$ cat config.mk
export PLATFORM = ihp-sg13g2
export DESIGN_NAME = signed_display_ctrl_flat
export DESIGN_NICKNAME = d
export VERILOG_FILES = /design/src/rtl/signed_display_if.sv /design/src/rtl/signed_display_ctrl.sv /design/src/flat_wrapper.sv
export SDC_FILE = /design/constraint.sdc
export NUM_CORES = 1
export LEC_CHECK = 0
export CAP_MARGIN = 20
export CORE_UTILIZATION = 65
export CTS_CLUSTER_SIZE = 5
export DETAILED_ROUTE_END_ITERATION = 12
export DONT_BUFFER_PORTS = 1
export PLACE_DENSITY_LB_ADDON = 0.15
export RECOVER_POWER = 50
export SKIP_LAST_GASP = 1
export SLEW_MARGIN = 5
export SYNTH_ARGS = -nofsm -noshare
export SYNTH_HDL_FRONTEND = slang
export SYNTH_SLANG_ARGS = --single-unit
$ cat constraint.sdc
create_clock -name clk -period 2.2 [get_ports clk]
set_clock_uncertainty 0.05 [all_clocks]
set_input_delay 0.33 -clock clk [delete_from_list [all_inputs] [get_ports clk]]
set_output_delay 0.33 -clock clk [all_outputs]
set_load 0.02 [all_outputs]
$ cat src/rtl/signed_display_if.sv
// Handshake and display bus between a value producer and signed_display_ctrl.
interface signed_display_if;
  logic       in_valid;
  logic [5:0] in_value;
  logic       in_ready;
  logic       busy;
  logic       done;
  logic       disp_neg;
  logic [3:0] disp_tens;
  logic [3:0] disp_ones;
  logic [2:0] seg_an;
  logic [3:0] seg_code;

  // Producer side: offers values and observes status/display.
  modport master (
    output in_valid, in_value,
    input  in_ready, busy, done, disp_neg, disp_tens, disp_ones, seg_an, seg_code
  );

  // Controller side.
  modport slave (
    input  in_valid, in_value,
    output in_ready, busy, done, disp_neg, disp_tens, disp_ones, seg_an, seg_code
  );
endinterface

$ cat src/rtl/signed_display_ctrl.sv
// Signed 6-bit value to sign/tens/ones converter with a multiplexed 3-digit scan.
module signed_display_ctrl #(
  parameter int unsigned SCAN_DIV = 16
) (
  input  logic            clk,
  input  logic            resetn,
  signed_display_if.slave bus
);

  localparam int unsigned VAL_W = 6;
  localparam int unsigned DIG_W = 4;
  localparam int unsigned AN_W  = 3;
  localparam int unsigned IDX_W = 2;
  localparam int unsigned CNT_W = (SCAN_DIV > 1) ? $clog2(SCAN_DIV) : 1;

  localparam logic [DIG_W-1:0] CODE_MINUS = 4'hA;
  localparam logic [DIG_W-1:0] CODE_BLANK = 4'hF;

  typedef enum logic [1:0] {
    ST_IDLE,
    ST_CONV,
    ST_BCD,
    ST_DONE
  } state_t;

  state_t             state_q;
  logic [VAL_W-1:0]   val_q;
  logic               neg_q;
  logic [VAL_W-1:0]   rem_q;
  logic [DIG_W-1:0]   tens_q;
  logic               in_ready_q;
  logic               busy_q;
  logic               done_q;
  logic               disp_neg_q;
  logic [DIG_W-1:0]   disp_tens_q;
  logic [DIG_W-1:0]   disp_ones_q;

  logic [CNT_W-1:0]   cnt_q;
  logic [IDX_W-1:0]   idx_q;
  logic [IDX_W-1:0]   idx_d;
  logic [AN_W-1:0]    seg_an_q;
  logic [AN_W-1:0]    seg_an_d;
  logic [DIG_W-1:0]   seg_code_q;
  logic [DIG_W-1:0]   seg_code_d;

  logic [VAL_W-1:0]   mag_c;

  // Magnitude of the captured value; -32 wraps to 6'd32 which is the correct magnitude.
  assign mag_c = val_q[VAL_W-1] ? VAL_W'(~val_q + VAL_W'(1)) : val_q;

  // Conversion sequencer: capture, sign split, serial subtract-10, latch display.
  always_ff @(posedge clk) begin
    if (!resetn) begin
      state_q     <= ST_IDLE;
      val_q       <= '0;
      neg_q       <= 1'b0;
      rem_q       <= '0;
      tens_q      <= '0;
      in_ready_q  <= 1'b1;
      busy_q      <= 1'b0;
      done_q      <= 1'b0;
      disp_neg_q  <= 1'b0;
      disp_tens_q <= '0;
      disp_ones_q <= '0;
    end else begin
      done_q <= 1'b0;
      case (state_q)
        ST_IDLE: begin
          if (bus.in_valid) begin
            val_q      <= bus.in_value;
            state_q    <= ST_CONV;
            in_ready_q <= 1'b0;
            busy_q     <= 1'b1;
          end
        end
        ST_CONV: begin
          neg_q   <= val_q[VAL_W-1];
          rem_q   <= mag_c;
          tens_q  <= '0;
          state_q <= ST_BCD;
        end
        ST_BCD: begin
          if (rem_q >= VAL_W'(10)) begin
            rem_q  <= rem_q - VAL_W'(10);
            tens_q <= tens_q + DIG_W'(1);
          end else begin
            disp_neg_q  <= neg_q;
            disp_tens_q <= tens_q;
            disp_ones_q <= rem_q[DIG_W-1:0];
            done_q      <= 1'b1;
            state_q     <= ST_DONE;
          end
        end
        ST_DONE: begin
          state_q    <= ST_IDLE;
          in_ready_q <= 1'b1;
          busy_q     <= 1'b0;
        end
        default: begin
          state_q    <= ST_IDLE;
          in_ready_q <= 1'b1;
          busy_q     <= 1'b0;
        end
      endcase
    end
  end

  // Next digit to show and its anode/code, selected from the latched display registers.
  always_comb begin
    idx_d      = (idx_q == IDX_W'(2)) ? IDX_W'(0) : idx_q + IDX_W'(1);
    seg_an_d   = 3'b110;
    seg_code_d = disp_ones_q;
    case (idx_d)
      IDX_W'(0): begin
        seg_an_d   = 3'b110;
        seg_code_d = disp_ones_q;
      end
      IDX_W'(1): begin
        seg_an_d   = 3'b101;
        seg_code_d = (disp_tens_q == '0) ? CODE_BLANK : disp_tens_q;
      end
      IDX_W'(2): begin
        seg_an_d   = 3'b011;
        seg_code_d = disp_neg_q ? CODE_MINUS : CODE_BLANK;
      end
      default: begin
        seg_an_d   = 3'b110;
        seg_code_d = disp_ones_q;
      end
    endcase
  end

  // Free-running scan divider; anode and code advance together on wrap.
  always_ff @(posedge clk) begin
    if (!resetn) begin
      cnt_q      <= '0;
      idx_q      <= '0;
      seg_an_q   <= 3'b110;
      seg_code_q <= '0;
    end else if (cnt_q == CNT_W'(SCAN_DIV - 1)) begin
      cnt_q      <= '0;
      idx_q      <= idx_d;
      seg_an_q   <= seg_an_d;
      seg_code_q <= seg_code_d;
    end else begin
      cnt_q <= cnt_q + CNT_W'(1);
    end
  end

  assign bus.in_ready  = in_ready_q;
  assign bus.busy      = busy_q;
  assign bus.done      = done_q;
  assign bus.disp_neg  = disp_neg_q;
  assign bus.disp_tens = disp_tens_q;
  assign bus.disp_ones = disp_ones_q;
  assign bus.seg_an    = seg_an_q;
  assign bus.seg_code  = seg_code_q;

endmodule
$ cat src/flat_wrapper.sv
// flat-port wrapper written by rule: the top's interface ports become plain ports
module signed_display_ctrl_flat 
#(
  parameter int unsigned SCAN_DIV = 16
)
  (clk, resetn, bus_in_valid, bus_in_value, bus_in_ready, bus_busy, bus_done, bus_disp_neg, bus_disp_tens, bus_disp_ones, bus_seg_an, bus_seg_code);
  signed_display_if bus_i ();
  input  logic clk;
  input  logic resetn;
  input wire logic [$bits(bus_i.in_valid)-1:0] bus_in_valid;
  input wire logic [$bits(bus_i.in_value)-1:0] bus_in_value;
  output wire logic [$bits(bus_i.in_ready)-1:0] bus_in_ready;
  output wire logic [$bits(bus_i.busy)-1:0] bus_busy;
  output wire logic [$bits(bus_i.done)-1:0] bus_done;
  output wire logic [$bits(bus_i.disp_neg)-1:0] bus_disp_neg;
  output wire logic [$bits(bus_i.disp_tens)-1:0] bus_disp_tens;
  output wire logic [$bits(bus_i.disp_ones)-1:0] bus_disp_ones;
  output wire logic [$bits(bus_i.seg_an)-1:0] bus_seg_an;
  output wire logic [$bits(bus_i.seg_code)-1:0] bus_seg_code;
  assign bus_i.in_valid = bus_in_valid;
  assign bus_i.in_value = bus_in_value;
  assign bus_in_ready = bus_i.in_ready;
  assign bus_busy = bus_i.busy;
  assign bus_done = bus_i.done;
  assign bus_disp_neg = bus_i.disp_neg;
  assign bus_disp_tens = bus_i.disp_tens;
  assign bus_disp_ones = bus_i.disp_ones;
  assign bus_seg_an = bus_i.seg_an;
  assign bus_seg_code = bus_i.seg_code;
  signed_display_ctrl #(.SCAN_DIV(SCAN_DIV)) u_core (.clk(clk), .resetn(resetn), .bus(bus_i));
endmodule
After elaboration in Yosys (flattened, before gate mapping)
Index checks and enable logic that the tools add are counted.

Register bits after elaboration: 44. Latch bits: 0. RAM bits: 0. Bits in read-only memories: 0. Bits of input ports: 9. Output and inout port bits: 19. Word-level logic and storage cells: 63. Memories: 0.

Add/sub/neg operators: 5. Multipliers: 0. Div/mod/pow operators: 0. $lt $le $gt $ge: 1. Equality and inequality tests: 10. Shifts and indexed selects: 0. Mux-type cells: 18. Bitwise operators: 3. Reductions and logical operators: 11.

Operator list (number): case mux 4 bit (2 select lines) (2); 2-to-1 mux 6 bit (2); case mux 6 bit (2 select lines) (1); AND reduction 2 bit (6); adder 4 x 1 -> 4 bit, second input constant (2); == test 2 bit, second input constant (4); 2-to-1 mux 4 bit (2); case mux 2 bit (4 select lines) (1); adder 6 x 1 -> 6 bit, second input constant (1); >= comparator 6 x 4 -> 1 bit, second input constant (1); 2-to-1 mux 2 bit (3); NOT 6 bit (1); case mux 3 bit (2 select lines) (1); subtractor 6 x 4 -> 6 bit, second input constant (1); == test 2 x 1 -> 1 bit, second input constant (2); == test 4 bit, second input constant (1); logical NOT 4 bit (1); inequality test 2 bit, second input constant (2); case mux 1 bit (2 select lines) (2); nonzero test 2 bit (2); 2-to-1 mux 1 bit (3); 2-to-1 mux 3 bit (1); adder 2 x 1 -> 2 bit, second input constant (1); logical NOT 2 bit (1); other kinds (3) (4).

Longest topological paths before layout
Gate-level depths: netlist of the first run.

Depth in word-level cells: 4. Gate-level depth with buffers: 6. Mapped depth without buffers: 4.

Least setup slack after synthesis of the first run
Ideal clock, no wire load.

Path kind: in2reg. Start: input port resetn. End: register u_core.disp_ones_q[0], in the netlist u_core.bus.disp_ones[0]. Setup time: 0.117 ns. Arrival: 0.873 ns. Data required time: 2.033 ns. Slack: 1.160 ns. Stages: 4. Buffers on the path: 3. Cell sequence: buf_1 > buf_1 > buf_1 > and2_1.

RTL lines: from (decl) (RTL line flat_wrapper.sv:9) `input logic resetn;`; to (signal assigned) (RTL line signed_display_ctrl.sv:89) `disp_ones_q <= rem_q[DIG_W-1:0];`; to (decl) (RTL line signed_display_ctrl.sv:36) `logic [DIG_W-1:0] disp_ones_q;`.

No word-level cell between the ends.

Worst setup path after layout of the first run
Start: register u_core.rem_q[1]. End: register u_core.disp_tens_q[0], in the netlist u_core.bus.disp_tens[0].

Cells in the longest elaborated chain, start to end: 3.

RTL lines: from (decl) (RTL line signed_display_ctrl.sv:29) `logic [VAL_W-1:0] rem_q;`; from (signal assigned) (RTL line signed_display_ctrl.sv:78) `rem_q <= mag_c;`; from (signal assigned) (RTL line signed_display_ctrl.sv:84) `rem_q <= rem_q - VAL_W'(10);`; >= comparator 6 x 4 -> 1 bit (RTL line signed_display_ctrl.sv:83) `if (rem_q >= VAL_W'(10)) begin`; NOT 1 bit (no line); AND reduction 2 bit (no line); to (signal assigned) (RTL line signed_display_ctrl.sv:88) `disp_tens_q <= tens_q;`; to (decl) (RTL line signed_display_ctrl.sv:35) `logic [DIG_W-1:0] disp_tens_q;`.

Every way passes these cells. A chain may end at the register's enable or synchronous reset.

==> results of run 1 <==
==> per-stage QoR <==
stage | setup WS [ns] | hold slack (ns) | power [W] | area [sq um] | instances
after CTS | 0.816 | 0.129 | 0.00161 | 4500 | 296
after global placement | 0.891 | 0.245 | 0.00128 | 4340 | 283
after detailed placement | 0.843 | 0.251 | 0.00128 | 4340 | 283
after global routing | 0.693 | 0.117 | 0.00166 | 4500 | 296
after floorplan | 1.16 | 0.227 | 0.00126 | 4380 | 287
final | 0.814 | 0.127 | 0.00160 | 4500 | 296
==> metal layers <==
metal | track usage | share of wire
Metal4 | 0 | 0.014
Metal5 | 0 | 0
Metal3 | 0.109 | 0.43
Metal2 | 0.191 | 0.55
==> registers in the layout, indices dropped and copies added (netlist names) <==
signal / count
u_core.tens_q: 4
u_core.bus.disp_tens: 4
u_core.bus.busy: 1
u_core.state_q: 2
u_core.cnt_q: 4
u_core.bus.done: 1
u_core.bus.disp_ones: 4
u_core.bus.seg_code: 4
u_core.val_q: 6
u_core.bus.disp_neg: 1
u_core.bus.in_ready: 1
u_core.rem_q: 6
u_core.idx_q: 2
u_core.neg_q: 1
u_core.bus.seg_an: 3
==> report_power, final <==
| part | switching [W] | internal, W |
|---|---|---|
| logic | 0.0000707 | 0.0000485 |
| clock network | 0.000172 | 0.000156 |
| registers | 0.0000295 | 0.00112 |
==> final timing paths <==
kind,end,slack (ns),cells past startpoint
max,u_core.bus.disp_tens[0],0.81,5
min,u_core.bus.seg_an[2],0.13,1
max reg2reg,u_core.bus.disp_tens[0],0.81,5
min reg2reg,u_core.neg_q,0.26,2
==> logic make-up after synthesis <==
family,synth area share
simple gates,0.212
compound gates,0.144
flops,0.529
buf+inv,0.0423
mux,0.0490
xor+xnor,0.0214
other cells,0.00178
==> cell usage in the layout (no fill, tap or decap), drive strengths merged, types with 5 or more instances in the layout <==
| cell | n |
|---|---|
| dfrbpq | 44 |
| nand2b | 7 |
| nand3b | 6 |
| nor2 | 19 |
| buf | 19 |
| nand2 | 23 |
| a21oi | 26 |
| o21ai | 22 |
| mux2 | 11 |
| or3 | 5 |
| and2 | 13 |
| inv | 15 |
| nor3 | 10 |
| a22oi | 5 |
| tiehi | 44 |
==> cell type report <==
| type | instances | share of cell area |
|---|---|---|
| sequential | 44 | 0.479 |
| multi-input combinational | 174 | 0.386 |
| tie | 44 | 0.0710 |
| clock buffer | 9 | 0.0291 |
| timing repair buffer | 10 | 0.0161 |
| inverter | 11 | 0.0133 |
| clock inverter | 4 | 0.00484 |
==> reports/qor.csv, run 1 <==
stage,metric,value,unit
floorplanning,nWellTaps,0,
grt,grt_pass1_wl,10400,microns
clock_tree,cts_made_buffers,9,
drt,drt_iter0_drc,130,
power_and_ir_drop,cellLeakagePower,110,nW
sta,timing.slew.headroom,0.828,
sta,drv_fanout,0,
clock_tree,hold_buffers,0,
finish,seq_area,2160,sq um
power_and_ir_drop,vdd_ir_drop_max,3.09,mV
synthesis,seq_area_frac_synth,0.529,
critical_path,crit_path_max_incr_delay,0.31,ns
drt,postRouteAntennaNets,0,
finish,fill_cells,266,
grt,grt_max_degree,26,
grt,antenna_found_initial,0,
critical_path,r2r_start,u_core.rem_q[1],
power_and_ir_drop,powerDensity,355,nW/um^2
floorplanning,die_area,13000,sq um
drt,wl_metal3,2680,microns
synthesis,synth_most_common_cell,dfrbpq_1,
critical_path,worst-endpoint-required,2.26,ns
placed_design,place.port_buffers,0,
clock_tree,cts_resized,0,
synthesis,synth_area,4070,sq um
floorplanning,coreArea,5950,sq um
drt,drc_errors,0,
finish,multi_input_area,1740,sq um
synthesis,synthesis.instances,244,
critical_path,critPathTopFamily,simple AND/OR/NAND/NOR gates,
drt,finalWirelength,6200,microns
sta,rsz0062_at_grt,false,
floorplanning,rows,20,
synthesis,synth_common_cells,"dfrbpq_1, a21oi_1, nand2_1, o21ai_1, nor2_1",
drt,wl_metal4,84,microns
drt,drtPass1Iterations,4,
clock_tree,htree_levels,3,
clock_tree,cts_tree,built,
synthesis,ys_types,28,
grt,grt_pass1_vias,1711,
critical_path,cp.arrival,1.45,ns
finish,final_core_util,0.755,
clock_tree,insertion_delay,0.22,ns
placed_design,dp_hpwl,4750,microns
synthesis,yosysTopAreaCell,dfrbpq_1,
floorplanning,die_h,114,microns
clock_tree,clkSlewWorstSetupHoldPaths,0.05,ns
critical_path,critPathLaunch,u_core.rem_q[1],
critical_path,path_max_fanout,8,
min_path,hold_path.class,input pin to flop,
floorplanning,start_util,0.684,
sta,slew_violations,0,
finish,layout-drive-gt1-share,0.0338,
critical_path,critPathBufInv,1,
finish,fin_nets,303,
clock_tree,cts_setup_buffers,0,
sta,hold_viol_final,0,
critical_path,cp_cell_sequence,"o21ai_1, nand3_1, buf_1, mux2_1, and2_1",
sta,period_share,0.630,
finish,diodes,0,
critical_path,criticalPathCategory,flop to flop,
min_path,hold_start,resetn,
sta,setup_violations,0,
synthesis,ys.flop_type,dfrbpq_1,
critical_path,crit_path_start_kind,flop,
sta,worstMarginPinSlew,0.432,ns
floorplanning,die_w,114,microns
run,max_cap_violations,0,
synthesis,syn_area_per_cell,16.7,sq um
finish,area_delta_synth_final,10.4,%
synthesis,netlist.area_leader.share,0.529,
grt,gr-total-overflow,0,
drt,routed_via_density,5.68,
synthesis,synthTopCellsByArea,"dfrbpq_1, a21oi_1, mux2_1, o21ai_1, nand2_1",
synthesis,yosys_warnings,1,
clock_tree,clock_sinks,44,
synthesis,ys_ff_latch,44,
drt,wl_metal2,3440,microns
placed_design,gp_congestion,0.468,
sta,tns,0,ns
drt,wl_per_cell,21.0,microns
critical_path,critPathSlowestCell,nand3_1,
sta,fmax,0.721,GHz
critical_path,crit_path_end_kind,flop,
clock_tree,root_buffer,buf_4,
grt,grt_usage,0.0727,
floorplanning,pin_count,28,
clock_tree,cts.path.max_buffers,2,
outcome,status,"finished, final reports clean",
drt,vias,1681,
sta,min_period,1.39,ns
Power figures use the tool's default switching activity.
==> run 2, diff against run 1 <==
--- a/config.mk
+++ b/config.mk
@@ -6,7 +6,7 @@
 export NUM_CORES = 1
 export LEC_CHECK = 0
 export CAP_MARGIN = 20
-export CORE_UTILIZATION = 65
+export CORE_UTILIZATION = 55
 export CTS_CLUSTER_SIZE = 5
 export DETAILED_ROUTE_END_ITERATION = 12
 export DONT_BUFFER_PORTS = 1
==> constraint.sdc (replaced) <==
create_clock -name clk -period 1.1 [get_ports clk]
set_clock_uncertainty 0.05 [all_clocks]
set_input_delay 0.165 -clock clk [delete_from_list [all_inputs] [get_ports clk]]
set_output_delay 0.165 -clock clk [all_outputs]
set_load 0.02 [all_outputs]
==> reports/qor.csv, run 2 (synthesis gave the netlist of run 1 again) <==
stage,metric,value,unit,change
clock_tree,clock_sinks,44,,unchanged
finish,mostFrequentLayoutCell,tiehi,,
sta,tns,0,ns,unchanged
drt,finalWirelength,6950,microns,+12%
critical_path,r2r-end,u_core.idx_q[0],,
finish,layout-drive-gt1-share,0.0525,,+0.0187
critical_path,crit_path_end_kind,flop,,
grt,grt_usage,0.0712,,-0.00149
min_path,min_to,u_core.val_q[5],,
finish,reg_top3,"u_core.rem_q x6, u_core.val_q x6",,
clock_tree,cts_tree,built,,
drt,routed_via_density,5.54,,-2.5%
clock_tree,htree_levels,3,,unchanged
finish,area_delta_synth_final,17.3,%,
clock_tree,root_buffer,buf_4,,
finish,fill_cells,356,,+34%
sta,hold_viol_final,0,,unchanged
critical_path,r2r_start,u_core.cnt_q[0],,
min_path,hold_path.class,input pin to flop,,
sta,setup_ws,0.0798,ns,-0.734 ns
grt,gr-total-overflow,0,,unchanged
critical_path,criticalPathCategory,flop to flop,,
drt,vias,1794,,+6.7%
min_path,min_path_cells,2,,+1
floorplanning,start_util,0.573,,-0.111
clock_tree,cts_setup_buffers,0,,unchanged
drt,drt_iter0_drc,62,,-52%
finish,diodes,0,,unchanged
sta,fmax,0.980,GHz,+36%
floorplanning,die_w,121,microns,+6.0%
critical_path,worst-endpoint-required,1.15,ns,-1.11 ns
grt,grt_max_degree,19,,-27%
placed_design,place_inst,301,,+6.4%
floorplanning,coreArea,7110,sq um,+19%
outcome,status,"finished, final reports clean",,
critical_path,critPathLaunch,u_core.cnt_q[0],,
sta,period_share,0.927,,+0.297
power_and_ir_drop,cellLeakagePower,166,nW,+51%
floorplanning,pin_count,28,,unchanged
clock_tree,clkSlewWorstSetupHoldPaths,0.04,ns,about the same
floorplanning,rows,22,,+10%
sta,timing.slew.headroom,0.887,,+0.0598
finish,layout.cells.non_filler,324,,+9.5%
floorplanning,die_area,14700,sq um,+12%
sta,worstMarginPinSlew,0.282,ns,-0.150 ns
drt,drc_errors,0,,unchanged
clock_tree,cts_made_buffers,9,,unchanged
finish,final_cell_mix,"tiehi, dfrbpq_1, a21oi_1, buf_1, nand2_1",,
floorplanning,nWellTaps,0,,unchanged
drt,drtPass1Iterations,4,,unchanged
grt,grt_pass1_vias,1866,,+9.1%
drt,wl_per_cell,21.5,microns,+2.4%
power_and_ir_drop,vdd_ir_drop_max,6.05,mV,+96%
min_path,hold_start,bus_in_value[5],,
finish,fin_nets,331,,+9.2%
sta,drv_fanout,0,,unchanged
clock_tree,insertion_delay,0.23,ns,about the same
floorplanning,die_h,121,microns,+6.0%
critical_path,crit_path_start_kind,flop,,
placed_design,gp_congestion,0.459,,-2.0%
power_and_ir_drop,powerDensity,680,nW/um^2,+91%
sta,min_period,1.02,ns,-0.366 ns
placed_design,dp_hpwl,5230,microns,+10%
critical_path,r2r_slack,0.08,ns,-0.73 ns
grt,grt_pass1_wl,11300,microns,+9.1%
critical_path,path_max_fanout,8,,unchanged
critical_path,reg2reg_depth,5,,unchanged
sta,setup_violations,0,,unchanged
sta,slew_violations,0,,unchanged
drt,postRouteAntennaNets,0,,unchanged
clock_tree,cts.path.max_buffers,2,,unchanged
sta,rsz0062_at_grt,false,,
placed_design,pre_cts_slack,0.0316,ns,-0.812 ns
placed_design,place.port_buffers,0,,unchanged
grt,antenna_found_initial,0,,unchanged
critical_path,cp.arrival,1.07,ns,-0.38 ns
run,max_cap_violations,0,,unchanged
## run 2: metrics by stage
| stage | hold WS, ns | area, sq um | utilization | power (W) |
|---|---|---|---|---|
| 5_1_grt | 0.0154 | 4780 | 0.672 | 0.00337 |
| 2_1_floorplan | 0.221 | 4380 | - | 0.00252 |
| 3_5_place_dp | 0.197 | 4480 | 0.631 | 0.00258 |
| 3_3_place_gp | 0.193 | 4480 | 0.631 | 0.00258 |
| 6_report | 0.0263 | 4780 | 0.672 | 0.00325 |
| 4_1_cts | 0.00585 | 4730 | 0.666 | 0.00326 |
## run 2: final cells by class
type / count / area, sq um / area share
Clock buffer: 9 / 131 / 0.0273
Clock inverter: 4 / 21.8 / 0.00456
Inverter: 11 / 59.9 / 0.0125
Multi-Input combinational cell: 174 / 1740 / 0.364
Sequential cell: 44 / 2160 / 0.452
Tie cell: 44 / 319 / 0.0668
Timing Repair Buffer: 38 / 348 / 0.0729
## run 2: report_power, final
group / switching [W] / internal (W) / total [W]
Combinational: 0.000167 / 0.000126 / 0.000293
Clock: 0.000350 / 0.000311 / 0.000661
Sequential: 0.0000500 / 0.00224 / 0.00229
## run 2: what timing repair did
item | CTS | global route
hold endpoints to repair | 23 | 1
gates resized for setup | 0 | 3
endpoints found under the setup margin | 0 | 12
hold buffers | 6 | 1
## run 2: worst max path at each step
stage,endpoint,slack [ns]
finish,u_core.idx_q[0],0.08
global route,u_core.bus.disp_ones[2],0.003
CTS,u_core.tens_q[2],0.005
detailed placement,u_core.bus.disp_ones[2],0.03
global placement,u_core.bus.disp_tens[0],0.08
floorplan,u_core.bus.disp_tens[3],0.09
## run 2: critical path: stages (launching register included)
cell	delay, ns
dfrbpq_1	0.25
nand4_1	0.11
buf_1	0.17
nor3_1	0.18
a21oi_1	0.07
nor2_1	0.06
## run 2: routing by layer
| layer | wire length (microns) | share of wire | GRT usage | vias up |
|---|---|---|---|---|
| Metal2 | 3980 | 0.57 | 0.187 | 779 |
| Metal5 | 0 | 0 | 0 | - |
| Metal1 | - | - | - | 997 |
| Metal3 | 2900 | 0.42 | 0.107 | 18 |
| Metal4 | 69 | 0.0099 | 0.000327 | 0 |
==> run 3, diff against run 2 <==
--- a/config.mk
+++ b/config.mk
@@ -6,7 +6,7 @@
 export NUM_CORES = 1
 export LEC_CHECK = 0
 export CAP_MARGIN = 20
-export CORE_UTILIZATION = 55
+export CORE_UTILIZATION = 30
 export CTS_CLUSTER_SIZE = 5
 export DETAILED_ROUTE_END_ITERATION = 12
 export DONT_BUFFER_PORTS = 1
==> reports/qor.csv, run 3 (synthesis gave the netlist of run 1 again) <==
stage,metric,value,unit,change
floorplanning,coreArea,13200,sq um,+85%
drt,drt_iter0_drc,97,,+56%
sta,period_share,0.919,,-0.00848
clock_tree,clock_sinks,44,,unchanged
finish,final_cell_mix,"dfrbpq_1, tiehi, buf_1",,
sta,min_period,1.01,ns,-0.00933 ns
power_and_ir_drop,cellLeakagePower,535,nW,+220%
power_and_ir_drop,clockPowerShare,0.208,,+0.004
sta,slew_violations,0,,unchanged
drt,postRouteAntennaNets,0,,unchanged
grt,antenna_found_initial,0,,unchanged
power_and_ir_drop,combinationalPowerShare,0.089,,about the same
drt,drc_errors,0,,unchanged
floorplanning,die_area,23000,sq um,+57%
sta,tns,0,ns,unchanged
floorplanning,rows,30,,+36%
floorplanning,pin_count,28,,unchanged
power_and_ir_drop,power,0.00327,W,+0.69%
finish,layout-drive-gt1-share,0.0427,,-0.00979
placed_design,dp_hpwl,5530,microns,+5.7%
finish,fin_area,4830,sq um,+1.0%
critical_path,cp.arrival,1.07,ns,about the same
critical_path,path_max_fanout,8,,unchanged
floorplanning,start_util,0.309,,-0.264
grt,grt_pass1_vias,1878,,+0.64%
sta,setup_violations,0,,unchanged
grt,grt_pass1_wl,11900,microns,+5.0%
finish,fill_cells,861,,+140%
power_and_ir_drop,swShare,0.180,,+0.00512
power_and_ir_drop,p_int,0.00268,W,about the same
power_and_ir_drop,p_switching,0.000588,W,+3.6%
finish,area_delta_synth_final,18.5,%,
finish,reg_top3,"u_core.rem_q x6, u_core.val_q x6",,
sta,drv_fanout,0,,unchanged
floorplanning,nWellTaps,0,,unchanged
clock_tree,clkSlewWorstSetupHoldPaths,0.05,ns,about the same
placed_design,place.port_buffers,0,,unchanged
finish,diodes,0,,unchanged
grt,grt_usage,0.0460,,-0.0251
outcome,status,"finished, final reports clean",,
clock_tree,cts_made_buffers,9,,unchanged
critical_path,crit_path_start_kind,flop,,
sta,rsz0062_at_grt,false,,
min_path,hold_path.class,input pin to flop,,
grt,gr-total-overflow,0,,unchanged
clock_tree,cts_tree,built,,
drt,vias,1806,,+0.67%
sta,fmax,0.989,GHz,+0.92%
power_and_ir_drop,powerDensity,677,nW/um^2,-0.33%
power_and_ir_drop,vdd_ir_drop_max,5.16,mV,-15%
critical_path,worst-endpoint-required,1.16,ns,about the same
clock_tree,cts.path.max_buffers,2,,unchanged
clock_tree,insertion_delay,0.23,ns,about the same
run,max_cap_violations,0,,unchanged
clock_tree,htree_levels,3,,unchanged
finish,fin_nets,335,,+1.2%
floorplanning,die_h,151,microns,+25%
sta,worstMarginPinSlew,0.254,ns,-0.0284 ns
drt,drtPass1Iterations,4,,unchanged
power_and_ir_drop,seqPwrFrac,0.703,,-0.003
floorplanning,die_w,151,microns,+25%
drt,finalWirelength,7370,microns,+6.0%
sta,hold_viol_final,0,,unchanged
clock_tree,root_buffer,buf_4,,
critical_path,crit_path_end_kind,flop,,
drt,routed_via_density,5.51,,-0.56%
grt,grt_max_degree,18,,-1
critical_path,criticalPathCategory,flop to flop,,
drt,wl_per_cell,22.5,microns,+4.7%
placed_design,gp_congestion,0.466,,+1.7%
placed_design,place_area,4480,sq um,about the same
sta,timing.slew.headroom,0.899,,+0.0113
-- run 3: cell count changes in the layout (fill, tap and decap cells not counted) --
| cell | change |
|---|---|
| dfrbpq_1 | +1 |
| nor2b_1 | -1 |
| buf_1 | +5 |
| buf_2 | -4 |
| dlygate4sd3_1 | +2 |
| dfrbpq_2 | -1 |
| buf_4 | +1 |
| nor2b_2 | +1 |
-- run 3: layout make-up --
class / count / area (sq um) / share of cell area
sequential: 44 / 2160 / 0.447
multi-input combinational: 174 / 1740 / 0.361
inverter: 11 / 59.9 / 0.0124
clock buffer: 9 / 131 / 0.0271
timing repair buffer: 42 / 396 / 0.0820
tie: 44 / 319 / 0.0662
clock inverter: 4 / 21.8 / 0.00451
-- run 3: final timing paths --
path                           end  slack [ns]              start  depth (start not counted)
setup / recovery  u_core.tens_q[1]        0.09  u_core.state_q[0]                          5
hold / removal    u_core.tens_q[3]        0.03             resetn                          2
setup reg to reg  u_core.tens_q[1]        0.09  u_core.state_q[0]                          5
hold reg to reg    u_core.rem_q[0]        0.25    u_core.rem_q[0]                          2
-- run 3: routing by layer --
layer   track usage  vias to the layer above  routed length (microns)
Metal1            -                     1007                        -
Metal4            0                        0                       34
Metal2        0.117                      791                     4070
Metal5            0                        -                        0
Metal3       0.0727                        8                     3270
-- run 3: what timing repair did --
item                       in CTS  in global routing
hold buffers                    8                  1
hold endpoints to repair       23                  1
setup buffers                   0                  2
gates resized for setup         0                  3
setup endpoints to repair       0                 12
-- run 3: metrics by stage --
step | utilization | setup WS, ns | hold slack (ns) | std cells
finish | 0.366 | 0.0891 | 0.0345 | 328
global route | 0.366 | 0.000597 | 0.0216 | 328
CTS | 0.362 | 0.0146 | 0.00587 | 322
detailed placement | 0.340 | 0.0422 | 0.209 | 301
global placement | 0.340 | 0.0502 | 0.200 | 301
floorplan | - | 0.0950 | 0.221 | 287
-- run 3: power groups by stage --
stage	Sequential, W	Combinational [W]	Clock [W]
after floorplan	0.00231	0.000211	0
after global placement	0.00233	0.000260	0
after detailed placement	0.00233	0.000260	0
after CTS	0.00230	0.000285	0.000721
after global routing	0.00230	0.000331	0.000780
final	0.00230	0.000292	0.000679
-- run 3: worst max-delay path, stage by stage (launching register included) --
cell and delay [ns]:
dfrbpq_1 0.26, buf_1 0.19, buf_1 0.15, and2_1 0.11, a22oi_1 0.07, nand2b_1 0.06
